`src/rtl/spart_pkg.sv`:
```
// SPART controller shared definitions: register map, status bits,
// TX sequencer states and the reset divisor.
package spart_pkg;

   localparam logic [1:0] ADDR_DATA   = 2'b00;
   localparam logic [1:0] ADDR_STATUS = 2'b01;
   localparam logic [1:0] ADDR_DB_LO  = 2'b10;
   localparam logic [1:0] ADDR_DB_HI  = 2'b11;

   localparam int ST_RDA = 0;
   localparam int ST_TBR = 1;
   localparam int ST_OVR = 2;

   localparam logic [15:0] DEFAULT_DIV = 16'd5207;

   typedef enum logic [1:0] {
      TX_IDLE,
      TX_LOAD,
      TX_WAIT
   } tx_state_e;

endpackage

```
`src/rtl/spart_if.sv`:
```
// Processor I/O bus between the CPU (master) and the SPART
// controller (slave).
interface spart_if;

   logic       iocs;
   logic       iorw;
   logic [1:0] ioaddr;
   logic [7:0] databus_in;
   logic [7:0] databus_out;
   logic       databus_oe;

   modport master (
      output iocs, iorw, ioaddr, databus_in,
      input  databus_out, databus_oe
   );

   modport slave (
      input  iocs, iorw, ioaddr, databus_in,
      output databus_out, databus_oe
   );

endinterface

```
`src/rtl/spart_baud_gen.sv`:
```
// Divisor register and bit-time down-counter producing baud_en.
// A divisor write restarts the count from the new value.
module spart_baud_gen
   import spart_pkg::*;
#(
   parameter logic [15:0] DEFAULT_DIVISOR = DEFAULT_DIV
) (
   input  logic        clk,
   input  logic        rst_n,
   input  logic        wr_lo,
   input  logic        wr_hi,
   input  logic [7:0]  wdata,
   output logic [15:0] divisor,
   output logic        baud_en
);

   logic [15:0] cnt;
   logic [15:0] div_nx;
   logic        reload;

   always_comb begin
      div_nx = divisor;
      if (wr_lo) div_nx[7:0]  = wdata;
      if (wr_hi) div_nx[15:8] = wdata;
   end

   always_ff @(posedge clk or negedge rst_n) begin
      if (!rst_n) begin
         divisor <= DEFAULT_DIVISOR;
         cnt     <= DEFAULT_DIVISOR;
         reload  <= 1'b0;
      end else begin
         divisor <= div_nx;
         reload  <= wr_lo | wr_hi;
         if (wr_lo | wr_hi)
            cnt <= div_nx;
         else if (cnt == 16'd0)
            cnt <= divisor;
         else
            cnt <= cnt - 16'd1;
      end
   end

   // reload masks the pulse when a new divisor of 0 lands
   assign baud_en = (cnt == 16'd0) & ~reload;

endmodule

```
`src/rtl/spart_ctrl.sv`:
```
// SPART bus controller: register decode, RX buffering, TX sequencing.
// Define SPART_RX_FIFO_EN for an RX_DEPTH-entry RX FIFO.
module spart_ctrl
   import spart_pkg::*;
#(
   parameter logic [15:0] DEFAULT_DIVISOR = DEFAULT_DIV
`ifdef SPART_RX_FIFO_EN
   , parameter int RX_DEPTH = 4
`endif
) (
   input  logic       clk,
   input  logic       rst_n,
   spart_if.slave     bus,
   output logic [7:0] tx_data,
   output logic       tx_start,
   input  logic       tx_busy,
   input  logic [7:0] rx_data,
   input  logic       rx_valid,
   output logic       baud_en,
   output logic       rda,
   output logic       tbr
);

   logic rd, wr;
   logic rd_dat, rd_st, rd_lo, rd_hi;
   logic wr_dat, wr_lo, wr_hi;
   logic pop, push_ok, full, have, ovr;
   logic [7:0] head, rdata, stat;
   logic [15:0] divisor;

   assign rd     = bus.iocs & bus.iorw;
   assign wr     = bus.iocs & ~bus.iorw;
   assign rd_dat = rd & (bus.ioaddr == ADDR_DATA);
   assign rd_st  = rd & (bus.ioaddr == ADDR_STATUS);
   assign rd_lo  = rd & (bus.ioaddr == ADDR_DB_LO);
   assign rd_hi  = rd & (bus.ioaddr == ADDR_DB_HI);
   assign wr_dat = wr & (bus.ioaddr == ADDR_DATA);
   assign wr_lo  = wr & (bus.ioaddr == ADDR_DB_LO);
   assign wr_hi  = wr & (bus.ioaddr == ADDR_DB_HI);

   assign pop     = rd_dat & have;
   assign push_ok = rx_valid & (~full | pop);

`ifdef SPART_RX_FIFO_EN
   localparam int AW = $clog2(RX_DEPTH);
   localparam logic [AW:0] FULL_CNT = (AW+1)'(RX_DEPTH);

   logic [7:0]    mem [RX_DEPTH];
   logic [AW-1:0] wp, rp;
   logic [AW:0]   cnt;

   always_ff @(posedge clk or negedge rst_n) begin
      if (!rst_n) begin
         for (int i = 0; i < RX_DEPTH; i++) mem[i] <= '0;
         wp  <= '0;
         rp  <= '0;
         cnt <= '0;
      end else begin
         if (push_ok) begin
            mem[wp] <= rx_data;
            wp      <= wp + 1'b1;
         end
         if (pop) rp <= rp + 1'b1;
         case ({push_ok, pop})
            2'b10:   cnt <= cnt + 1'b1;
            2'b01:   cnt <= cnt - 1'b1;
            default: cnt <= cnt;
         endcase
      end
   end

   assign full = (cnt == FULL_CNT);
   assign have = (cnt != '0);
   assign head = mem[rp];
`else
   logic [7:0] rx_buf;
   logic       rx_full;

   always_ff @(posedge clk or negedge rst_n) begin
      if (!rst_n) begin
         rx_buf  <= '0;
         rx_full <= 1'b0;
      end else if (push_ok) begin
         rx_buf  <= rx_data;
         rx_full <= 1'b1;
      end else if (pop) begin
         rx_full <= 1'b0;
      end
   end

   assign full = rx_full;
   assign have = rx_full;
   assign head = rx_buf;
`endif

   assign rda = have;

   // a set in the same cycle as a status read wins
   always_ff @(posedge clk or negedge rst_n) begin
      if (!rst_n)
         ovr <= 1'b0;
      else if (rx_valid & full & ~pop)
         ovr <= 1'b1;
      else if (rd_st)
         ovr <= 1'b0;
   end

   always_comb begin
      stat         = '0;
      stat[ST_RDA] = rda;
      stat[ST_TBR] = tbr;
      stat[ST_OVR] = ovr;
   end

   always_comb begin
      rdata = '0;
      unique case (1'b1)
         rd_dat:  rdata = have ? head : 8'h00;
         rd_st:   rdata = stat;
         rd_lo:   rdata = divisor[7:0];
         rd_hi:   rdata = divisor[15:8];
         default: rdata = '0;
      endcase
   end

   assign bus.databus_out = rdata;
   assign bus.databus_oe  = rd;

   tx_state_e  state;
   logic [7:0] hold;
   logic       hold_full, hold_ld;

   assign hold_ld = wr_dat & ~hold_full;
   assign tbr     = ~hold_full;

   always_ff @(posedge clk or negedge rst_n) begin
      if (!rst_n) begin
         state     <= TX_IDLE;
         hold      <= '0;
         hold_full <= 1'b0;
         tx_start  <= 1'b0;
         tx_data   <= '0;
      end else begin
         tx_start <= 1'b0;
         if (hold_ld) begin
            hold      <= bus.databus_in;
            hold_full <= 1'b1;
         end
         unique case (state)
            TX_IDLE:
               if ((hold_full | hold_ld) & ~tx_busy) begin
                  state    <= TX_LOAD;
                  tx_start <= 1'b1;
                  tx_data  <= hold_full ? hold : bus.databus_in;
               end
            TX_LOAD: begin
               hold_full <= 1'b0;
               state     <= TX_WAIT;
            end
            TX_WAIT:
               if (tx_busy) state <= TX_IDLE;
            default: state <= TX_IDLE;
         endcase
      end
   end

   spart_baud_gen #(
      .DEFAULT_DIVISOR(DEFAULT_DIVISOR)
   ) u_baud (
      .clk     (clk),
      .rst_n   (rst_n),
      .wr_lo   (wr_lo),
      .wr_hi   (wr_hi),
      .wdata   (bus.databus_in),
      .divisor (divisor),
      .baud_en (baud_en)
   );

endmodule

```
`src/flat_wrapper.sv`:
```
// flat-port wrapper written by rule: the top's interface ports become plain ports
module spart_ctrl_flat import spart_pkg::*;
#(
   parameter logic [15:0] DEFAULT_DIVISOR = DEFAULT_DIV

)
  (clk, rst_n, tx_data, tx_start, tx_busy, rx_data, rx_valid, baud_en, rda, tbr, bus_iocs, bus_iorw, bus_ioaddr, bus_databus_in, bus_databus_out, bus_databus_oe);
  spart_if bus_i ();
  input  logic clk;
  input  logic rst_n;
  output logic [7:0] tx_data;
  output logic tx_start;
  input  logic tx_busy;
  input  logic [7:0] rx_data;
  input  logic rx_valid;
  output logic baud_en;
  output logic rda;
  output logic tbr;
  input wire logic [$bits(bus_i.iocs)-1:0] bus_iocs;
  input wire logic [$bits(bus_i.iorw)-1:0] bus_iorw;
  input wire logic [$bits(bus_i.ioaddr)-1:0] bus_ioaddr;
  input wire logic [$bits(bus_i.databus_in)-1:0] bus_databus_in;
  output wire logic [$bits(bus_i.databus_out)-1:0] bus_databus_out;
  output wire logic [$bits(bus_i.databus_oe)-1:0] bus_databus_oe;
  assign bus_i.iocs = bus_iocs;
  assign bus_i.iorw = bus_iorw;
  assign bus_i.ioaddr = bus_ioaddr;
  assign bus_i.databus_in = bus_databus_in;
  assign bus_databus_out = bus_i.databus_out;
  assign bus_databus_oe = bus_i.databus_oe;
  spart_ctrl #(.DEFAULT_DIVISOR(DEFAULT_DIVISOR)) u_core (.clk(clk), .rst_n(rst_n), .bus(bus_i), .tx_data(tx_data), .tx_start(tx_start), .tx_busy(tx_busy), .rx_data(rx_data), .rx_valid(rx_valid), .baud_en(baud_en), .rda(rda), .tbr(tbr));
endmodule
```
`config.mk`:
```
export PLATFORM = asap7
export DESIGN_NAME = spart_ctrl_flat
export DESIGN_NICKNAME = d
export VERILOG_FILES = /design/src/rtl/spart_pkg.sv /design/src/rtl/spart_if.sv /design/src/rtl/spart_baud_gen.sv /design/src/rtl/spart_ctrl.sv /design/src/flat_wrapper.sv
export SDC_FILE = /design/constraint.sdc
export NUM_CORES = 1
export LEC_CHECK = 0
export BUFFER_PORTS_ARGS = -buffer_cell BUFx3_ASAP7_75t_R
export CORE_MARGIN = 1.5
export CORE_UTILIZATION = 55
export CORNER = WC
export DETAILED_ROUTE_END_ITERATION = 16
export GPL_ROUTABILITY_DRIVEN = 0
export PLACE_DENSITY = 0.77
export SYNTH_ARGS = -nofsm -noshare
export SYNTH_HDL_FRONTEND = slang
export SYNTH_HIERARCHICAL = 1
export SYNTH_MINIMUM_KEEP_SIZE = 0
export SYNTH_SLANG_ARGS = --single-unit
```
`constraint.sdc`:
```
# times in ps, capacitances in fF
create_clock -name clk -period 1175 [get_ports clk]
set_input_delay 0 -clock clk [delete_from_list [all_inputs] [get_ports clk]]
set_output_delay 0 -clock clk [all_outputs]
set_load 10 [all_outputs]
```
==> flow_summary_export.csv, run 1 <==
group,metric,value,unit
layout,synthToLayoutAreaGrowth,25.91,%
pwr,p_switching,81.20,uW
cts,cts_setup_buffers,0,
routing,vias,3903,
floorplan,die_h,12.67,um
yosys,async_flop_share,100.0,%
routing,via_per_inst,6.538,
routing,wl_m3,536,um
pwr,switching_share,37.00,%
cts,clkLatencyLatePin,94,ps
cts,cts_buffers,9,
yosys,synthesis.instances,355,
yosys,synth_warnings,34,
yosys,synth_top_area_share,46.44,%
grt,grt_usage,8.153,%
critical_path,startpoint_type,"register",
cts,clk_pin_slew,49,ps
yosys,synth_top_flop_cell,"DFFASRHQNx1",
critical_path,crit_fanout,11,
hold_path,whs_endpoint,"u_core/rda",
critical_path,critPathKind,"register to register",
pwr,p_leak,616.8,nW
yosys,yosysSeqAreaShare,46.44,%
place,place_hpwl,751.9,um
critical_path,worst_setup_path_end_kind,"register",
place,place.port_buffers,44,
pwr,ir_worst_vdd,0.001216,V
layout,final_cell_area,64.75,um^2
routing,dr.first_iter.drc_count,53,
grt,grt_pass1_vias,3670,
critical_path,r2r_end,"u_core/u_baud/cnt[3]",
floorplan,fp-row-count,35,
routing,wl_m4,126,um
place,post-place-cells,514,
pwr,internal_power,137.7,uW
yosys,yosysMostFrequentCell,"DFFASRHQNx1",
layout,antenna_cells,0,
hold_path,hp-start,"rx_valid",
timing,post-route-period-util,40.32,%
floorplan,coreArea,90.83,um^2
timing,slew_violations,0,
critical_path,reg2reg_from,"u_core/u_baud/cnt[0]",
timing,worst_slew_pin_slew,220.8,ps
floorplan,top_level_ports,45,
layout,layout.cells.non_filler,597,
cts,clkSinkCount,63,
yosys,synth_area_per_cell,0.1449,um^2
status,status,"finished, final reports clean",
floorplan,die_w,12.67,um
floorplan,die_area,160.5,um^2
yosys,ys_types,33,
timing,slew_headroom,31.00,%
cts,clockBufferDepth,2,
grt,grt_max_degree,36,
timing,setup_tns,0,ps
critical_path,rrSetupSlack,701,ps
timing,report.final.setup_viol,0,
yosys,netlist_area,51.42,um^2
hold_path,hold_depth,5,
yosys,synth_top_area_cell,"DFFASRHQNx1",
cts,cts_htree_levels,3,
timing,period_minus_slack,473.7,ps
pwr,pwr-share-clk,16.1,%
routing,drc,0,
run,drv_cap,0,
timing,hold_violations,0,
floorplan,start_util,56.61,%
layout,nFillCells,464,
routing,m2_length,360,um
routing,wire_per_inst,1.757,um
hold_path,hold_class,"input port to register",
routing,antenna_left,0,
pwr,seqPwrFrac,38.1,%
layout,nets,546,
yosys,synth.area.top_cells,"DFFASRHQNx1 (46%), OA21x2 (9.5%), NAND2x1 (6.3%)",
pwr,p_per_area,3390,nW/um^2
critical_path,reg2reg_depth,5,
critical_path,cp.arrival,538,ps
critical_path,required,1239,ps
routing,wl,1049,um
routing,drtPass1Iterations,3,
layout,final_layout_size_suffix_gt1_share,42.31,%
cts,cts_tree,"done",
grt,overflow,0,
timing,finalClockSkew,10.24,ps
cts,clockRootBuffer,"BUFx2",
pwr,total_power,219.5,uW
timing,rsz0062_at_grt,"false",
grt,grt_pass1_wl,1743,um
timing,max_freq,2111,MHz
pwr,pwr-share-comb,45.8,%
cts,ctsHoldBuffers,65,
yosys,synthTopCellsByCount,"DFFASRHQNx1 (63), INVx1 (55), OA21x2 (48)",
yosys,synth_seq_cells,63,
place,placed_area,58.15,um^2
power by group through the flow:
stage	Combinational [mW]	Sequential, mW	Clock [mW]
global route	0.105	0.0849	0.0369
CTS	0.0999	0.0836	0.0352
finish	0.101	0.0836	0.0352
floorplan	0.0778	0.0847	0
global placement	0.0915	0.0846	0
detailed placement	0.0922	0.0851	0
state kept, by name, indices dropped and copies added (netlist names):
signal                 cells
u_core/u_baud/reload       1
u_core/rda                 1
u_core/hold_full           1
u_core/u_baud/cnt         16
u_core/tx_start            1
u_core/tx_data             8
u_core/u_baud/divisor     16
u_core/ovr                 1
u_core/state               2
u_core/head                8
u_core/hold                8
cell type report:
type	count	area (um^2)	area share, %
clock buffer	15	1.560	2.409
clock inverter	1	0.08748	0.1351
inverter	55	2.406	3.715
multi-input combinational	216	22.99	35.51
sequential	63	23.88	36.88
tap	70	2.041	3.152
tie	63	2.756	4.256
timing repair buffer	114	9.025	13.94
worst max-delay path: stages, from the launching register on:
cell and delay, ps:
DFFASRHQNx1 115, AND4x1 98, AND4x1 104, NAND2x2 45, OA211x2 62, AOI21x1 21
routing by layer:
| layer | share of wire [%] | global-route usage [%] |
|---|---|---|
| M7 | 0 | 0 |
| M6 | 0 | 0 |
| M5 | 2.5 | 2.111 |
| M4 | 12 | 2.810 |
| M3 | 51 | 16.83 |
| M2 | 34 | 17.99 |
per-stage QoR:
step / setup slack [ps] / hold slack (ps) / utilization [%]
floorplan: 719.4 / -42.84 / -
global route: 684.0 / 0.6429 / 71.28
global placement: 671.4 / 33.96 / 64.01
CTS: 700.0 / 0.2115 / 71.12
detailed placement: 663.0 / 34.47 / 64.01
finish: 701.3 / 4.295 / 71.28
placed cells by master (no fill, tap or decap), drive strengths merged:
master / instances
AND2: 9
AND3: 15
AND4: 12
AO21: 17
AO22: 1
AO221: 3
AO222: 5
AO32: 1
AOI21: 23
BUF: 129
DFFASRHQN: 63
INV: 56
NAND2: 38
NOR2: 7
OA21: 48
OA211: 7
OA22: 7
OA31: 1
OAI21: 8
OR2: 2
OR3: 2
OR4: 1
TIEHI: 63
XNOR2: 8
XOR2: 1
kinds of logic after synthesis:
family                 after synthesis  share of synthesized area (%)
AO/OA/AOI/OAI                      121                          26.51
other                                2                         0.1701
AND/OR/NAND/NOR                     86                          15.40
flip-flops                          63                          46.44
XOR/XNOR                             9                          2.807
buffers and inverters               74                          8.676
worst max path at each step:
stage                    startpoint                     to  slack (ps)  cells after the start
4_1_cts        u_core/u_baud/cnt[0]   u_core/u_baud/cnt[3]         700                      5
5_1_grt        u_core/u_baud/cnt[0]   u_core/u_baud/cnt[3]         684                      5
6_report       u_core/u_baud/cnt[0]   u_core/u_baud/cnt[3]         701                      5
3_3_place_gp          bus_ioaddr[0]  u_core/u_baud/cnt[14]         671                      7
3_5_place_dp          bus_ioaddr[0]  u_core/u_baud/cnt[14]         663                      7
2_1_floorplan      u_core/hold_full         u_core/hold[7]         719                      7
Note: power is estimated with default switching activity, not from simulation.
==> inputs of run 2 (changes only) <==
--- a/config.mk
+++ b/config.mk
@@ -7,11 +7,11 @@
 export LEC_CHECK = 0
 export BUFFER_PORTS_ARGS = -buffer_cell BUFx3_ASAP7_75t_R
 export CORE_MARGIN = 1.5
-export CORE_UTILIZATION = 55
+export CORE_UTILIZATION = 53
 export CORNER = WC
 export DETAILED_ROUTE_END_ITERATION = 16
 export GPL_ROUTABILITY_DRIVEN = 0
-export PLACE_DENSITY = 0.77
+export PLACE_DENSITY = 0.78
 export SYNTH_ARGS = -nofsm -noshare
 export SYNTH_HDL_FRONTEND = slang
 export SYNTH_HIERARCHICAL = 1
==> constraint.sdc (replaced) <==
# times in ps, capacitances in fF
create_clock -name clk -period 420 [get_ports clk]
set_input_delay 0 -clock clk [delete_from_list [all_inputs] [get_ports clk]]
set_output_delay 0 -clock clk [all_outputs]
set_load 10 [all_outputs]
==> flow_summary_export.csv, run 2 (synthesized netlist as in run 1, its figures left out) <==
group,metric,value,unit
status,status,"finished, final reports clean",
grt,busiest_layer,"M2",
floorplan,die_w,12.85,um
timing,post-route-period-util,97.27,%
routing,wl_m4,115,um
layout,layout.cells.non_filler,631,
timing,report.final.setup_viol,0,
run,drv_cap,0,
routing,vias,4129,
cts,cts_tree,"done",
layout,antenna_cells,0,
cts,clockBufferDepth,2,
grt,grt_usage,8.321,%
routing,via_per_inst,6.544,
layout,final_cell_mix,"BUFx2 (107), DFFASRHQNx1 (63), TIEHIx1 (63)",
routing,wire_per_inst,1.742,um
cts,clockRootBuffer,"BUFx2",
timing,period_minus_slack,408.6,ps
grt,grtUsagem2,18.90,%
grt,grt_pass1_vias,3715,
critical_path,crit_fanout,4,
routing,dr.first_iter.drc_count,62,
layout,largestRegisters,"u_core/u_baud/cnt: 16 flops, u_core/u_baud/divisor: 16 flops",
floorplan,die_h,12.85,um
pwr,ir_worst_vdd,0.002778,V
critical_path,critPathKind,"register to primary output",
routing,drc,0,
floorplan,start_util,53.83,%
layout,synthToLayoutAreaGrowth,30.79,%
grt,m4_usage,2.647,%
routing,antenna_left,0,
routing,wl_m3,564,um
timing,slew_headroom,34.55,%
pwr,p_leak,664.5,nW
timing,setup_tns,0,ps
place,post-place-cells,528,
place,place.port_buffers,44,
pwr,switching_share,38.55,%
critical_path,cp.arrival,409,ps
grt,overflow,0,
pwr,pwr-share-clk,14.1,%
timing,worst_slew_pin_slew,209.5,ps
pwr,total_power,612.3,uW
timing,hold_violations,0,
timing,finalClockSkew,11.29,ps
critical_path,startpoint_type,"register",
grt,use_m3,16.98,%
floorplan,top_level_ports,45,
layout,final_common_cell,"BUFx2",
timing,slew_violations,0,
pwr,internal_power,375.6,uW
timing,max_freq,2448,MHz
floorplan,die_area,165.1,um^2
routing,m2_length,390,um
timing,rsz0062_at_grt,"true",
cts,clkLatencyLatePin,99,ps
routing,wl,1099,um
pwr,pwr-share-comb,48.3,%
cts,clk_pin_slew,56,ps
cts,clkSinkCount,63,
grt,grt_pass1_wl,1797,um
pwr,p_per_area,9104,nW/um^2
timing,setup_ws,11.45,ps
cts,cts_htree_levels,3,
critical_path,worst_setup_path_end_kind,"primary output",
hold_path,hold_class,"input port to register",
critical_path,rrSetupSlack,14,ps
routing,drtPass1Iterations,4,
grt,grt_max_degree,43,
pwr,p_switching,236.0,uW
layout,final_layout_size_suffix_gt1_share,46.15,%
cts,cts_buffers,9,
floorplan,fp-row-count,36,
pwr,seqPwrFrac,37.6,%
place,place_hpwl,757.7,um
floorplan,coreArea,95.53,um^2
layout,nets,578,
critical_path,required,420,ps
place,dp_slack,17.39,ps
## run 2: worst paths after layout
check / from / end / depth (start not counted)
hold / removal: rx_valid / u_core/head[7] / 5
setup reg to reg: u_core/u_baud/cnt[2] / u_core/u_baud/cnt[11] / 6
max in group asynchronous: rst_n / u_core/u_baud/divisor[2] / 6
setup / recovery: u_core/u_baud/cnt[11] / baud_en / 4
hold reg to reg: u_core/state[1] / u_core/hold_full / 1
min in group asynchronous: rst_n / u_core/u_baud/cnt[7] / 6
## run 2: area by class of cell
| cell class | count | area (um^2) |
|---|---|---|
| Tap cell | 72 | 2.100 |
| Timing Repair Buffer | 146 | 11.69 |
| Tie cell | 63 | 2.756 |
| Fill cell | 428 | 28.27 |
| Clock buffer | 10 | 0.8602 |
| Clock inverter | 6 | 0.5249 |
| Sequential cell | 63 | 23.88 |
| Multi-Input combinational cell | 216 | 23.01 |
| Inverter | 55 | 2.435 |
## run 2: power by group through the flow
stage | combinational [mW] | sequential [mW] | clock, mW
final | 0.296 | 0.230 | 0.0863
after global routing | 0.309 | 0.234 | 0.0915
after CTS | 0.290 | 0.230 | 0.0865
after detailed placement | 0.266 | 0.235 | 0
after global placement | 0.264 | 0.234 | 0
after floorplan | 0.219 | 0.237 | 0
## run 2: layer usage
metal | up-vias | part of all wire, %
M2 | 2271 | 35
M6 | 0 | 0
M5 | 0 | 2.5
M3 | 294 | 51
M1 | 1530 | -
M7 | - | 0
M4 | 34 | 10
## run 2: timing repair
item | CTS | global route
cloned | 0 | 0
hold buffers | 81 | 1
endpoints found under the setup margin | 9 | 9
setup buffers | 1 | 4
pin swaps | 0 | 2
endpoints found under the hold margin | 103 | 1
## run 2: per-stage QoR
step | area, um^2 | hold WS, ps | util, %
floorplan | 54.18 | -42.84 | -
detailed placement | 59.19 | 34.36 | 61.97
CTS | 66.65 | 0.8509 | 69.77
global route | 67.26 | 0.9176 | 70.41
global placement | 59.19 | 33.93 | 61.97
finish | 67.26 | 5.766 | 70.41
## run 2: critical path: stages, from the launching register on
cell and delay [ps]:
DFFASRHQNx1 104, AND4x2 66, AND4x1 57, AND3x1 45
BUFx6f 37
==> inputs of run 3 (changes only) <==
--- a/config.mk
+++ b/config.mk
@@ -5,15 +5,16 @@
 export SDC_FILE = /design/constraint.sdc
 export NUM_CORES = 1
 export LEC_CHECK = 0
-export BUFFER_PORTS_ARGS = -buffer_cell BUFx3_ASAP7_75t_R
 export CORE_MARGIN = 1.5
-export CORE_UTILIZATION = 53
+export CORE_UTILIZATION = 55
 export CORNER = WC
 export DETAILED_ROUTE_END_ITERATION = 16
+export DONT_BUFFER_PORTS = 1
 export GPL_ROUTABILITY_DRIVEN = 0
-export PLACE_DENSITY = 0.78
+export PLACE_DENSITY = 0.76
 export SYNTH_ARGS = -nofsm -noshare
 export SYNTH_HDL_FRONTEND = slang
 export SYNTH_HIERARCHICAL = 1
 export SYNTH_MINIMUM_KEEP_SIZE = 0
 export SYNTH_SLANG_ARGS = --single-unit
+export TNS_END_PERCENT = 10
==> flow_summary_export.csv, run 3 (synthesized netlist as in run 1, its figures left out) <==
group,metric,value,unit
status,status,"finished, final reports clean",
critical_path,worst_setup_path_end_kind,"register",
grt,grt_max_degree,64,
timing,slew_headroom,34.86,%
layout,nets,554,
floorplan,die_h,12.67,um
cts,clockRootBuffer,"BUFx2",
layout,final_cell_mix,"BUFx2 (125), DFFASRHQNx1 (63), TIEHIx1 (63)",
routing,wl,1112,um
pwr,p_per_area,9519,nW/um^2
timing,rsz0062_at_grt,"true",
pwr,p_leak,620.4,nW
critical_path,required,488,ps
floorplan,fp-row-count,35,
timing,post-route-period-util,98.58,%
timing,hold_violations,0,
critical_path,cp.arrival,482,ps
critical_path,slowest_delay,114,ps
routing,drc,0,
layout,finish.utilization,71.70,%
cts,clkSinkCount,63,
place,place.port_buffers,0,
timing,finalClockSkew,9.877,ps
routing,antenna_left,0,
layout,largestRegisters,"u_core/u_baud/cnt: 16 flops, u_core/u_baud/divisor: 16 flops",
pwr,pwr-share-comb,47.1,%
layout,antenna_cells,0,
routing,wire_per_inst,1.838,um
pwr,internal_power,385.3,uW
pwr,seqPwrFrac,37.3,%
layout,synthToLayoutAreaGrowth,26.65,%
grt,grt_pass1_vias,3668,
pwr,p_switching,234.1,uW
cts,cts_tree,"done",
timing,holdWs,4.087,ps
timing,period_minus_slack,414.0,ps
pwr,ir_worst_vdd,0.003340,V
critical_path,reg2reg_depth,5,
run,drv_cap,0,
cts,cts_htree_levels,3,
cts,clockBufferDepth,2,
hold_path,hold_class,"input port to register",
timing,worst_slew_pin_slew,208.4,ps
cts,clk_pin_slew,55,ps
routing,via_per_inst,6.664,
timing,report.final.setup_viol,0,
pwr,switching_share,37.76,%
place,place_hpwl,737.3,um
critical_path,crit_fanout,10,
grt,grt_usage,8.532,%
hold_path,hold_depth,4,
critical_path,startpoint_type,"register",
layout,final_common_cell,"BUFx2",
pwr,pwr-share-clk,15.7,%
floorplan,start_util,56.61,%
floorplan,die_w,12.67,um
routing,vias,4032,
critical_path,slowest_stage,"DFFASRHQNx1",
layout,nFillCells,404,
floorplan,coreArea,90.83,um^2
routing,dr.first_iter.drc_count,83,
layout,final_layout_size_suffix_gt1_share,43.74,%
cts,clkLatencyLatePin,96,ps
cts,cts_buffers,9,
critical_path,worstPathCellList,"AND4x1 -> AND2x2 -> NAND2x1 -> OA211x2 -> AO21x1",
floorplan,die_area,160.5,um^2
grt,overflow,0,
grt,grt_pass1_wl,1809,um
timing,max_freq,2415,MHz
timing,slew_violations,0,
floorplan,top_level_ports,45,
critical_path,critPathKind,"register to register",
routing,drtPass1Iterations,4,
## run 3: power by group through the flow
stage / sequential (mW) / clock (mW) / combinational (mW)
floorplan: 0.237 / 0 / 0.219
global placement: 0.234 / 0 / 0.241
detailed placement: 0.235 / 0 / 0.242
CTS: 0.231 / 0.0973 / 0.287
global route: 0.234 / 0.102 / 0.304
finish: 0.231 / 0.0972 / 0.292
## run 3: cell type report
type / instances / area, um^2 / share of cell area, %
inverters: 55 / 2.435 / 3.739
well taps: 70 / 2.041 / 3.134
repair buffers: 122 / 9.404 / 14.44
clock inverters: 3 / 0.2624 / 0.4030
tie cells: 63 / 2.756 / 4.231
flip-flops and latches: 63 / 23.88 / 36.67
multi-input cells: 216 / 23.01 / 35.33
clock buffers: 13 / 1.341 / 2.060
## run 3: worst max-delay path: cells and delay by family, from the launching register on
kind               cells  cell delay (ps)
and+or+nand+nor        3              177
DFF                    1              114
AOI/OAI and AO/OA      2               93
## run 3: final timing paths
path / from / to / slack, ps
max in group asynchronous: rst_n / u_core/u_baud/divisor[6] / 316
min reg2reg: u_core/state[1] / u_core/hold_full / 91
max: u_core/u_baud/cnt[2] / u_core/u_baud/cnt[4] / 6
min in group asynchronous: rst_n / u_core/u_baud/divisor[13] / 13
min: bus_iorw / u_core/hold_full / 4
max reg2reg: u_core/u_baud/cnt[2] / u_core/u_baud/cnt[4] / 6
## run 3: what timing repair did
| item | CTS | global route |
|---|---|---|
| hold endpoints to repair | 125 | 0 |
| pin swaps | 0 | 1 |
| setup buffers | 1 | 1 |
| setup endpoints to repair | 1 | 10 |
| hold buffers | 102 | 0 |
## run 3: stage by stage
| stage | setup TNS (ps) | setup slack [ps] | area (um^2) | cells | power (mW) |
|---|---|---|---|---|---|
| 2_1_floorplan | -20.82 | -10.42 | 54.18 | 416 | 0.4559 |
| 3_3_place_gp | 0 | 29.22 | 55.64 | 485 | 0.4747 |
| 3_5_place_dp | 0 | 20.56 | 55.64 | 485 | 0.4771 |
| 4_1_cts | 0 | 2.440 | 64.97 | 604 | 0.6145 |
| 5_1_grt | -2.457 | -2.342 | 65.13 | 605 | 0.6402 |
| 6_report | 0 | 5.977 | 65.13 | 605 | 0.6200 |
## run 3: routing by layer
metal / wire [um] / up-vias / global-route usage (%)
M4: 124 / 30 / 3.054
M5: 22 / 0 / 1.935
M6: 0 / 0 / 0
M7: 0 / - / 0
M2: 400 / 2239 / 19.66
M1: - / 1482 / -
M3: 564 / 281 / 17.07
